===== src/rtl/fk_pkg.sv =====
//==============================================================================
// fk_pkg - shared types, CORDIC constants and helpers for the fk_engine slice
// rev 1.0
//==============================================================================
`default_nettype none

package fk_pkg;

   typedef enum logic [2:0] {
      IDLE  = 3'd0,
      LATCH = 3'd1,
      COR1  = 3'd2,
      COR2  = 3'd3,
      MUL   = 3'd4,
      ADD   = 3'd5,
      OUT   = 3'd6
   } fk_state_t;

   // CORDIC gain K = prod(1/sqrt(1+2^-2i)) in Q30
   localparam int CORDIC_K_Q30 = 652032874;

   function automatic int gain_init(input int frac_w);
      return (CORDIC_K_Q30 + (1 << (29 - frac_w))) >>> (30 - frac_w);
   endfunction

   // atan(2^-i)/pi in Q30, rescaled so that pi = 2^(angle_w+1)
   function automatic int atan_lut(input int i, input int angle_w);
      int v;
      int sh;
      case (i)
         0:       v = 268435456;
         1:       v = 158466703;
         2:       v = 83729454;
         3:       v = 42502389;
         4:       v = 21333666;
         5:       v = 10677232;
         6:       v = 5339919;
         7:       v = 2670122;
         8:       v = 1335082;
         9:       v = 667543;
         10:      v = 333772;
         11:      v = 166886;
         12:      v = 83443;
         13:      v = 41722;
         14:      v = 20861;
         15:      v = 10430;
         default: v = 341782638 >>> i;
      endcase
      sh = 29 - angle_w;
      return (v + (1 << (sh - 1))) >>> sh;
   endfunction

   function automatic logic signed [63:0] saturate(input logic signed [63:0] v, input int w);
      logic signed [63:0] hi;
      logic signed [63:0] lo;
      hi = (64'sd1 <<< (w - 1)) - 64'sd1;
      lo = -(64'sd1 <<< (w - 1));
      if (v > hi)
         return hi;
      else if (v < lo)
         return lo;
      return v;
   endfunction

endpackage

`default_nettype wire


===== src/rtl/fk_cordic.sv =====
//==============================================================================
// fk_cordic - iterative rotation-mode CORDIC, cos/sin of a signed binary angle
// rev 1.0
//==============================================================================
`default_nettype none

module fk_cordic
   import fk_pkg::*;
#(
   parameter int ANGLE_W      = 13,
   parameter int FRAC_W       = 16,
   parameter int CORDIC_ITERS = 14
) (
   input  logic                      clk,
   input  logic                      reset,
   input  logic                      start,
   input  logic signed [ANGLE_W-1:0] angle,
   output logic                      done,
   output logic signed [FRAC_W+1:0]  cos_o,
   output logic signed [FRAC_W+1:0]  sin_o
);

   localparam int ZW = ANGLE_W + 2;
   localparam int TW = FRAC_W + 2;
   localparam int CW = $clog2(CORDIC_ITERS + 1);
   localparam logic signed [ZW-1:0] HALF_PI = ZW'(1 << (ZW - 2));
   localparam logic signed [ZW-1:0] NEG_PI  = {1'b1, {(ZW-1){1'b0}}};
   localparam logic signed [TW-1:0] K0      = TW'(gain_init(FRAC_W));

   logic signed [TW-1:0] x_q, y_q, x0_d, y0_d, x_d, y_d;
   logic signed [ZW-1:0] z_q, z0_d, z_d, za;
   logic [CW-1:0]        cnt_q;
   logic                 busy_q, done_q;

   always_comb begin
      za   = {angle, 2'b00};
      x0_d = K0;
      y0_d = '0;
      z0_d = za;
      // Fold into [-pi/2, pi/2] by starting from the +/-y axis; -pi is treated as +pi
      if (za == NEG_PI) begin
         x0_d = '0;
         y0_d = K0;
         z0_d = HALF_PI;
      end else if (za > HALF_PI) begin
         x0_d = '0;
         y0_d = K0;
         z0_d = za - HALF_PI;
      end else if (za < -HALF_PI) begin
         x0_d = '0;
         y0_d = -K0;
         z0_d = za + HALF_PI;
      end

      if (!z_q[ZW-1]) begin
         x_d = x_q - (y_q >>> cnt_q);
         y_d = y_q + (x_q >>> cnt_q);
         z_d = z_q - ZW'(atan_lut(int'(cnt_q), ANGLE_W));
      end else begin
         x_d = x_q + (y_q >>> cnt_q);
         y_d = y_q - (x_q >>> cnt_q);
         z_d = z_q + ZW'(atan_lut(int'(cnt_q), ANGLE_W));
      end
   end

   always_ff @(posedge clk) begin
      if (reset) begin
         x_q    <= '0;
         y_q    <= '0;
         z_q    <= '0;
         cnt_q  <= '0;
         busy_q <= 1'b0;
         done_q <= 1'b0;
      end else begin
         done_q <= 1'b0;
         if (start) begin
            x_q    <= x0_d;
            y_q    <= y0_d;
            z_q    <= z0_d;
            cnt_q  <= '0;
            busy_q <= 1'b1;
         end else if (busy_q) begin
            x_q   <= x_d;
            y_q   <= y_d;
            z_q   <= z_d;
            cnt_q <= cnt_q + CW'(1);
            if (cnt_q == CW'(CORDIC_ITERS - 1)) begin
               busy_q <= 1'b0;
               done_q <= 1'b1;
            end
         end
      end
   end

   assign done  = done_q;
   assign cos_o = x_q;
   assign sin_o = y_q;

endmodule

`default_nettype wire


===== src/rtl/fk_engine.sv =====
//==============================================================================
// fk_engine - two-link SCARA forward kinematics on one shared CORDIC.
// FK_ROUND_EN: round-half-up on the final >>FRAC_W scaling (floor otherwise). rev 1.0
//==============================================================================
`default_nettype none

module fk_engine
   import fk_pkg::*;
#(
   parameter int ANGLE_W      = 13,
   parameter int LEN_W        = 16,
   parameter int OUT_W        = 14,
   parameter int FRAC_W       = 16,
   parameter int CORDIC_ITERS = 14
) (
   input  logic                      clk,
   input  logic                      reset,
   input  logic                      in_valid,
   output logic                      in_ready,
   input  logic signed [ANGLE_W-1:0] theta1,
   input  logic signed [ANGLE_W-1:0] theta2,
   input  logic [LEN_W-1:0]          l1,
   input  logic [LEN_W-1:0]          l2,
   output logic                      out_valid,
   input  logic                      out_ready,
   output logic signed [OUT_W-1:0]   x,
   output logic signed [OUT_W-1:0]   y,
   output logic                      sat
);

   localparam int TW = FRAC_W + 2;
   localparam int PW = LEN_W + FRAC_W + 2;
`ifdef FK_ROUND_EN
   localparam logic signed [63:0] RND = 64'sd1 <<< (FRAC_W - 1);
`else
   localparam logic signed [63:0] RND = 64'sd0;
`endif

   fk_state_t                 state_q;
   logic signed [ANGLE_W-1:0] th1_q, th2_q, ths_q, cor_angle;
   logic [LEN_W-1:0]          l1_q, l2_q;
   logic signed [TW-1:0]      c1_q, s1_q, cs_q, ss_q, cor_cos, cor_sin;
   logic signed [PW-1:0]      px1_q, px2_q, py1_q, py2_q;
   logic signed [PW-1:0]      m_l1, m_l2, m_t1, m_t2, prod1, prod2;
   logic signed [63:0]        sx, sy, xs, ys;
   logic signed [OUT_W-1:0]   x_q, y_q, x_d, y_d;
   logic                      mul_ph_q, in_ready_q, out_valid_q, sat_q, sat_d;
   logic                      cor_start, cor_done;

   fk_cordic #(
      .ANGLE_W      (ANGLE_W),
      .FRAC_W       (FRAC_W),
      .CORDIC_ITERS (CORDIC_ITERS)
   ) u_cordic (
      .clk   (clk),
      .reset (reset),
      .start (cor_start),
      .angle (cor_angle),
      .done  (cor_done),
      .cos_o (cor_cos),
      .sin_o (cor_sin)
   );

   always_comb begin
      cor_start = (state_q == LATCH) || ((state_q == COR1) && cor_done);
      cor_angle = (state_q == LATCH) ? th1_q : ths_q;

      // Two multipliers: cos products in the first MUL cycle, sin products in the second
      m_l1  = signed'(PW'(l1_q));
      m_l2  = signed'(PW'(l2_q));
      m_t1  = mul_ph_q ? PW'(s1_q) : PW'(c1_q);
      m_t2  = mul_ph_q ? PW'(ss_q) : PW'(cs_q);
      prod1 = m_l1 * m_t1;
      prod2 = m_l2 * m_t2;

      sx    = 64'(px1_q) + 64'(px2_q) + RND;
      sy    = 64'(py1_q) + 64'(py2_q) + RND;
      xs    = sx >>> FRAC_W;
      ys    = sy >>> FRAC_W;
      x_d   = OUT_W'(saturate(xs, OUT_W));
      y_d   = OUT_W'(saturate(ys, OUT_W));
      sat_d = (saturate(xs, OUT_W) != xs) || (saturate(ys, OUT_W) != ys);
   end

   always_ff @(posedge clk) begin
      if (reset) begin
         state_q     <= IDLE;
         in_ready_q  <= 1'b1;
         out_valid_q <= 1'b0;
         x_q         <= '0;
         y_q         <= '0;
         sat_q       <= 1'b0;
         mul_ph_q    <= 1'b0;
         th1_q       <= '0;
         th2_q       <= '0;
         ths_q       <= '0;
         l1_q        <= '0;
         l2_q        <= '0;
         c1_q        <= '0;
         s1_q        <= '0;
         cs_q        <= '0;
         ss_q        <= '0;
         px1_q       <= '0;
         px2_q       <= '0;
         py1_q       <= '0;
         py2_q       <= '0;
      end else begin
         case (state_q)
            IDLE: begin
               if (in_valid && in_ready_q) begin
                  th1_q      <= theta1;
                  th2_q      <= theta2;
                  l1_q       <= l1;
                  l2_q       <= l2;
                  in_ready_q <= 1'b0;
                  state_q    <= LATCH;
               end
            end
            LATCH: begin
               ths_q   <= th1_q + th2_q;
               state_q <= COR1;
            end
            COR1: begin
               if (cor_done) begin
                  c1_q    <= cor_cos;
                  s1_q    <= cor_sin;
                  state_q <= COR2;
               end
            end
            COR2: begin
               if (cor_done) begin
                  cs_q     <= cor_cos;
                  ss_q     <= cor_sin;
                  mul_ph_q <= 1'b0;
                  state_q  <= MUL;
               end
            end
            MUL: begin
               if (!mul_ph_q) begin
                  px1_q    <= prod1;
                  px2_q    <= prod2;
                  mul_ph_q <= 1'b1;
               end else begin
                  py1_q    <= prod1;
                  py2_q    <= prod2;
                  mul_ph_q <= 1'b0;
                  state_q  <= ADD;
               end
            end
            ADD: begin
               x_q         <= x_d;
               y_q         <= y_d;
               sat_q       <= sat_d;
               out_valid_q <= 1'b1;
               state_q     <= OUT;
            end
            OUT: begin
               if (out_ready) begin
                  out_valid_q <= 1'b0;
                  in_ready_q  <= 1'b1;
                  state_q     <= IDLE;
               end
            end
            default: state_q <= IDLE;
         endcase
      end
   end

   assign in_ready  = in_ready_q;
   assign out_valid = out_valid_q;
   assign x         = x_q;
   assign y         = y_q;
   assign sat       = sat_q;

endmodule

`default_nettype wire


===== config.mk =====
export PLATFORM = ihp-sg13g2
export DESIGN_NAME = fk_engine
export DESIGN_NICKNAME = d
export VERILOG_FILES = /design/src/rtl/fk_pkg.sv /design/src/rtl/fk_cordic.sv /design/src/rtl/fk_engine.sv
export SDC_FILE = /design/constraint.sdc
export NUM_CORES = 2
export LEC_CHECK = 0
export ABC_AREA = 0
export BUFFER_PORTS_ARGS = -buffer_cell sg13g2_buf_2
export CAP_MARGIN = 25
export CORE_MARGIN = 22
export CORE_UTILIZATION = 50
export DETAILED_ROUTE_END_ITERATION = 12
export PLACE_DENSITY = 0.65
export SETUP_SLACK_MARGIN = 0.3
export SYNTH_ARGS = -nofsm -noshare
export SYNTH_HDL_FRONTEND = slang
export SYNTH_SLANG_ARGS = --single-unit

===== constraint.sdc =====
create_clock -name clk -period 6.7 [get_ports clk]
set_input_delay 0.67 -clock clk [delete_from_list [all_inputs] [get_ports clk]]
set_output_delay 0.67 -clock clk [all_outputs]
set_load 0.01 [all_outputs]

==> flow_summary.ini <==
[synth]
yosysTopAreaCellShare_pct = 18.3
yosysSeqAreaShare_pct = 18.3
netlist_area_um2 = 103000
ys_ff_latch = 385
synth_largest_area_cell = dfrbpq_1
synth_cells = 8855
synth_most_common_cell = nand2_1
syn_area_per_cell_um2 = 11.7
ys_types = 40
synth_common_cells = 1395 x nand2_1, 916 x xnor2_1, 849 x buf_1, 809 x o21ai_1, 803 x a21oi_1
synthFlopType = dfrbpq_1
ys_top_cells_by_area = dfrbpq_1 18%, xnor2_1 13%, nand2_1 9.8%, o21ai_1 7.1%, a21oi_1 7.1%
ys_warn_count = 1

[clock_tree]
root_buffer = buf_16
clk_pin_slew_worst_paths_ns = 0.03
cts_tree = built
cts.htree.levels = 3
cts.sinks = 385
clock_latency_ns = 0.31
cts_buffers = 58
cts_hold_buf = 0
clock_path_buffers = 3

[power_and_ir_drop]
leakagePower_nw = 6760
ir_drop_uv = 8220
p_per_area_nw_per_um2 = 86.7

[detailed_routing]
route.vias.total = 57700
first_pass_iters = 5
postRouteAntennaNets = 0
drc = 0
vias_per_cell = 6.55
routedWlPerCell_um = 26.9
drt_iter0_drc = 3931
routed_wl_um = 237000

[global_routing]
grt_pass1_vias = 53800
overflow = 0
grt_antenna_before_repair = 1
track_usage_pct = 11.9
grt_max_degree = 9
grt_pass1_wl_um = 362000

[floorplan]
initial_core_util_pct = 50.1
dieArea_um2 = 248000
die_w_um = 498
core_area_um2 = 206000
tap_cells = 0
pin_count = 93
num_rows = 120
die_h_um = 498

[final_layout]
syn2layout_area_growth_pct = -0.245
drive_gt1_share_pct = 2.36
layout.nets = 8866
fin_cells = 8811
antennaDiodeCount = 0

[timing]
drv_slew = 0
tns_ns = 0
min_period_over_period_pct = 87.6
drv_fanout = 0
rsz0062_at_grt = no
clock_skew_ns = 0.0193
final_hold_viol_count = 0
period_needed_ns = 5.87
tightest_slew_ns = 1.87
relSlewSlack_pct = 25.3
hold_ws_ns = 0.299
fmax_ghz = 0.170
setup_ws_ns = 0.833
final-setup-viol-count = 0

[place]
dp_slack_ns = 0.599
dp_cells = 8730
finalWeightedCongestion = 0.540
io_buffers = 92
hpwlAfterDp_um = 197000

[worst_setup_path]
worst-setup-path-type = register to register
cp_slowest_cell = dfrbpq_1
endpoint_kind = register
cp_common_cell = xnor2_1
cp_slowest_stage_delay_ns = 0.26
worst_setup_path_start_kind = register
worst_ep_arrival_time_ns = 6.04
worstPathRequired_ns = 6.88
cp_max_fo = 8

[min_path]
hold_class = register to register

[run_status]
status = completed

[job]
cap_violations = 0
per-stage QoR:
stage | util (%) | total power [mW] | instance area, um^2
after CTS | 50.0 | 8.89 | 103000
after detailed placement | 48.5 | 6.70 | 99900
after floorplan | - | 6.06 | 106000
after global placement | 48.5 | 6.63 | 99900
final | 50.0 | 8.93 | 103000
after global routing | 50.0 | 9.35 | 103000
sequential cells by signal, summed over array words and instances (netlist names), 3 cells and up, named ones only:
name	cells
c1_q	18
cs_q	18
l1_q	16
l2_q	16
px1_q	34
px2_q	34
py1_q	34
py2_q	34
s1_q	18
ss_q	18
state_q	3
th1_q	13
th2_q	13
ths_q	13
u_cordic.cnt_q	4
u_cordic.cos_o	18
u_cordic.sin_o	18
u_cordic.z_q	15
x	14
y	14
layout by cell type, fill, tap and decap left out, drive strengths merged, types with 42 or more instances in the layout:
cell type	n
nor4	63
mux2	80
o21ai	809
or3	76
nand2b	173
inv	231
or2	119
and2	239
and3	52
nor2b	98
nand4	150
buf	822
nand3	154
dfrbpq	385
nand2	1410
a22oi	207
nor3	134
a221oi	188
xnor2	916
a21oi	817
nor2	727
mux4	42
tiehi	385
a21o	197
xor2	291
worst max-delay path, delay by kind of cell (launching register included):
kind | cells | cell delay (ns)
xor gates and xnor gates | 10 | 1.65
AOI/OAI and AO/OA | 11 | 1.64
buffers and inverters | 7 | 1.44
and+or+nand+nor | 5 | 0.50
DFF | 1 | 0.26
muxes | 1 | 0.21
repair_timing:
item / CTS / global route
setup endpoints to repair: 0 / 14
setup buffers: 0 / 14
resized for setup: 0 / 2
report_power, final:
group	internal (mW)	switching, mW	total (mW)
logic	1.22	1.89	3.11
clock network	1.43	0.754	2.19
registers	3.40	0.222	3.62
total	6.05	2.87	8.93
final cells by class:
cell class / count / area [um^2]
clock buffers: 66 / 2990
clock inverters: 1 / 7.26
tie cells: 385 / 2790
fillers: 12700 / 103000
inverters: 230 / 1260
repair buffers: 756 / 5670
multi-input cells: 6988 / 71400
flip-flops and latches: 385 / 18900
path summary, 6_finish.rpt:
kind | startpoint | endpoint | slack (ns) | depth (start not counted)
setup / recovery | mul_ph_q$_SDFFE_PP0P_ | py1_q[33]$_SDFFE_PP0P_ | 0.83 | 34
hold reg to reg | ths_q[11]$_SDFFE_PP0P_ | ths_q[11]$_SDFFE_PP0P_ | 0.30 | 2
hold / removal | ths_q[11]$_SDFFE_PP0P_ | ths_q[11]$_SDFFE_PP0P_ | 0.30 | 2
setup reg to reg | mul_ph_q$_SDFFE_PP0P_ | py1_q[33]$_SDFFE_PP0P_ | 0.83 | 34
metal layers:
metal	GRT usage, %	wire, um	vias up
Metal1	-	-	29100
Metal5	0.0325	414	-
Metal2	28.4	113000	26200
Metal3	19.4	107000	2337
Metal4	0.617	16800	60
cells by family after synthesis:
logic type / synth area share (%)
other cells: 0.00703
compound gates: 21.6
xor+xnor: 17.0
buf+inv: 12.6
simple gates: 27.6
mux: 2.96
flops: 18.3
Power figures use the tool's default switching activity.
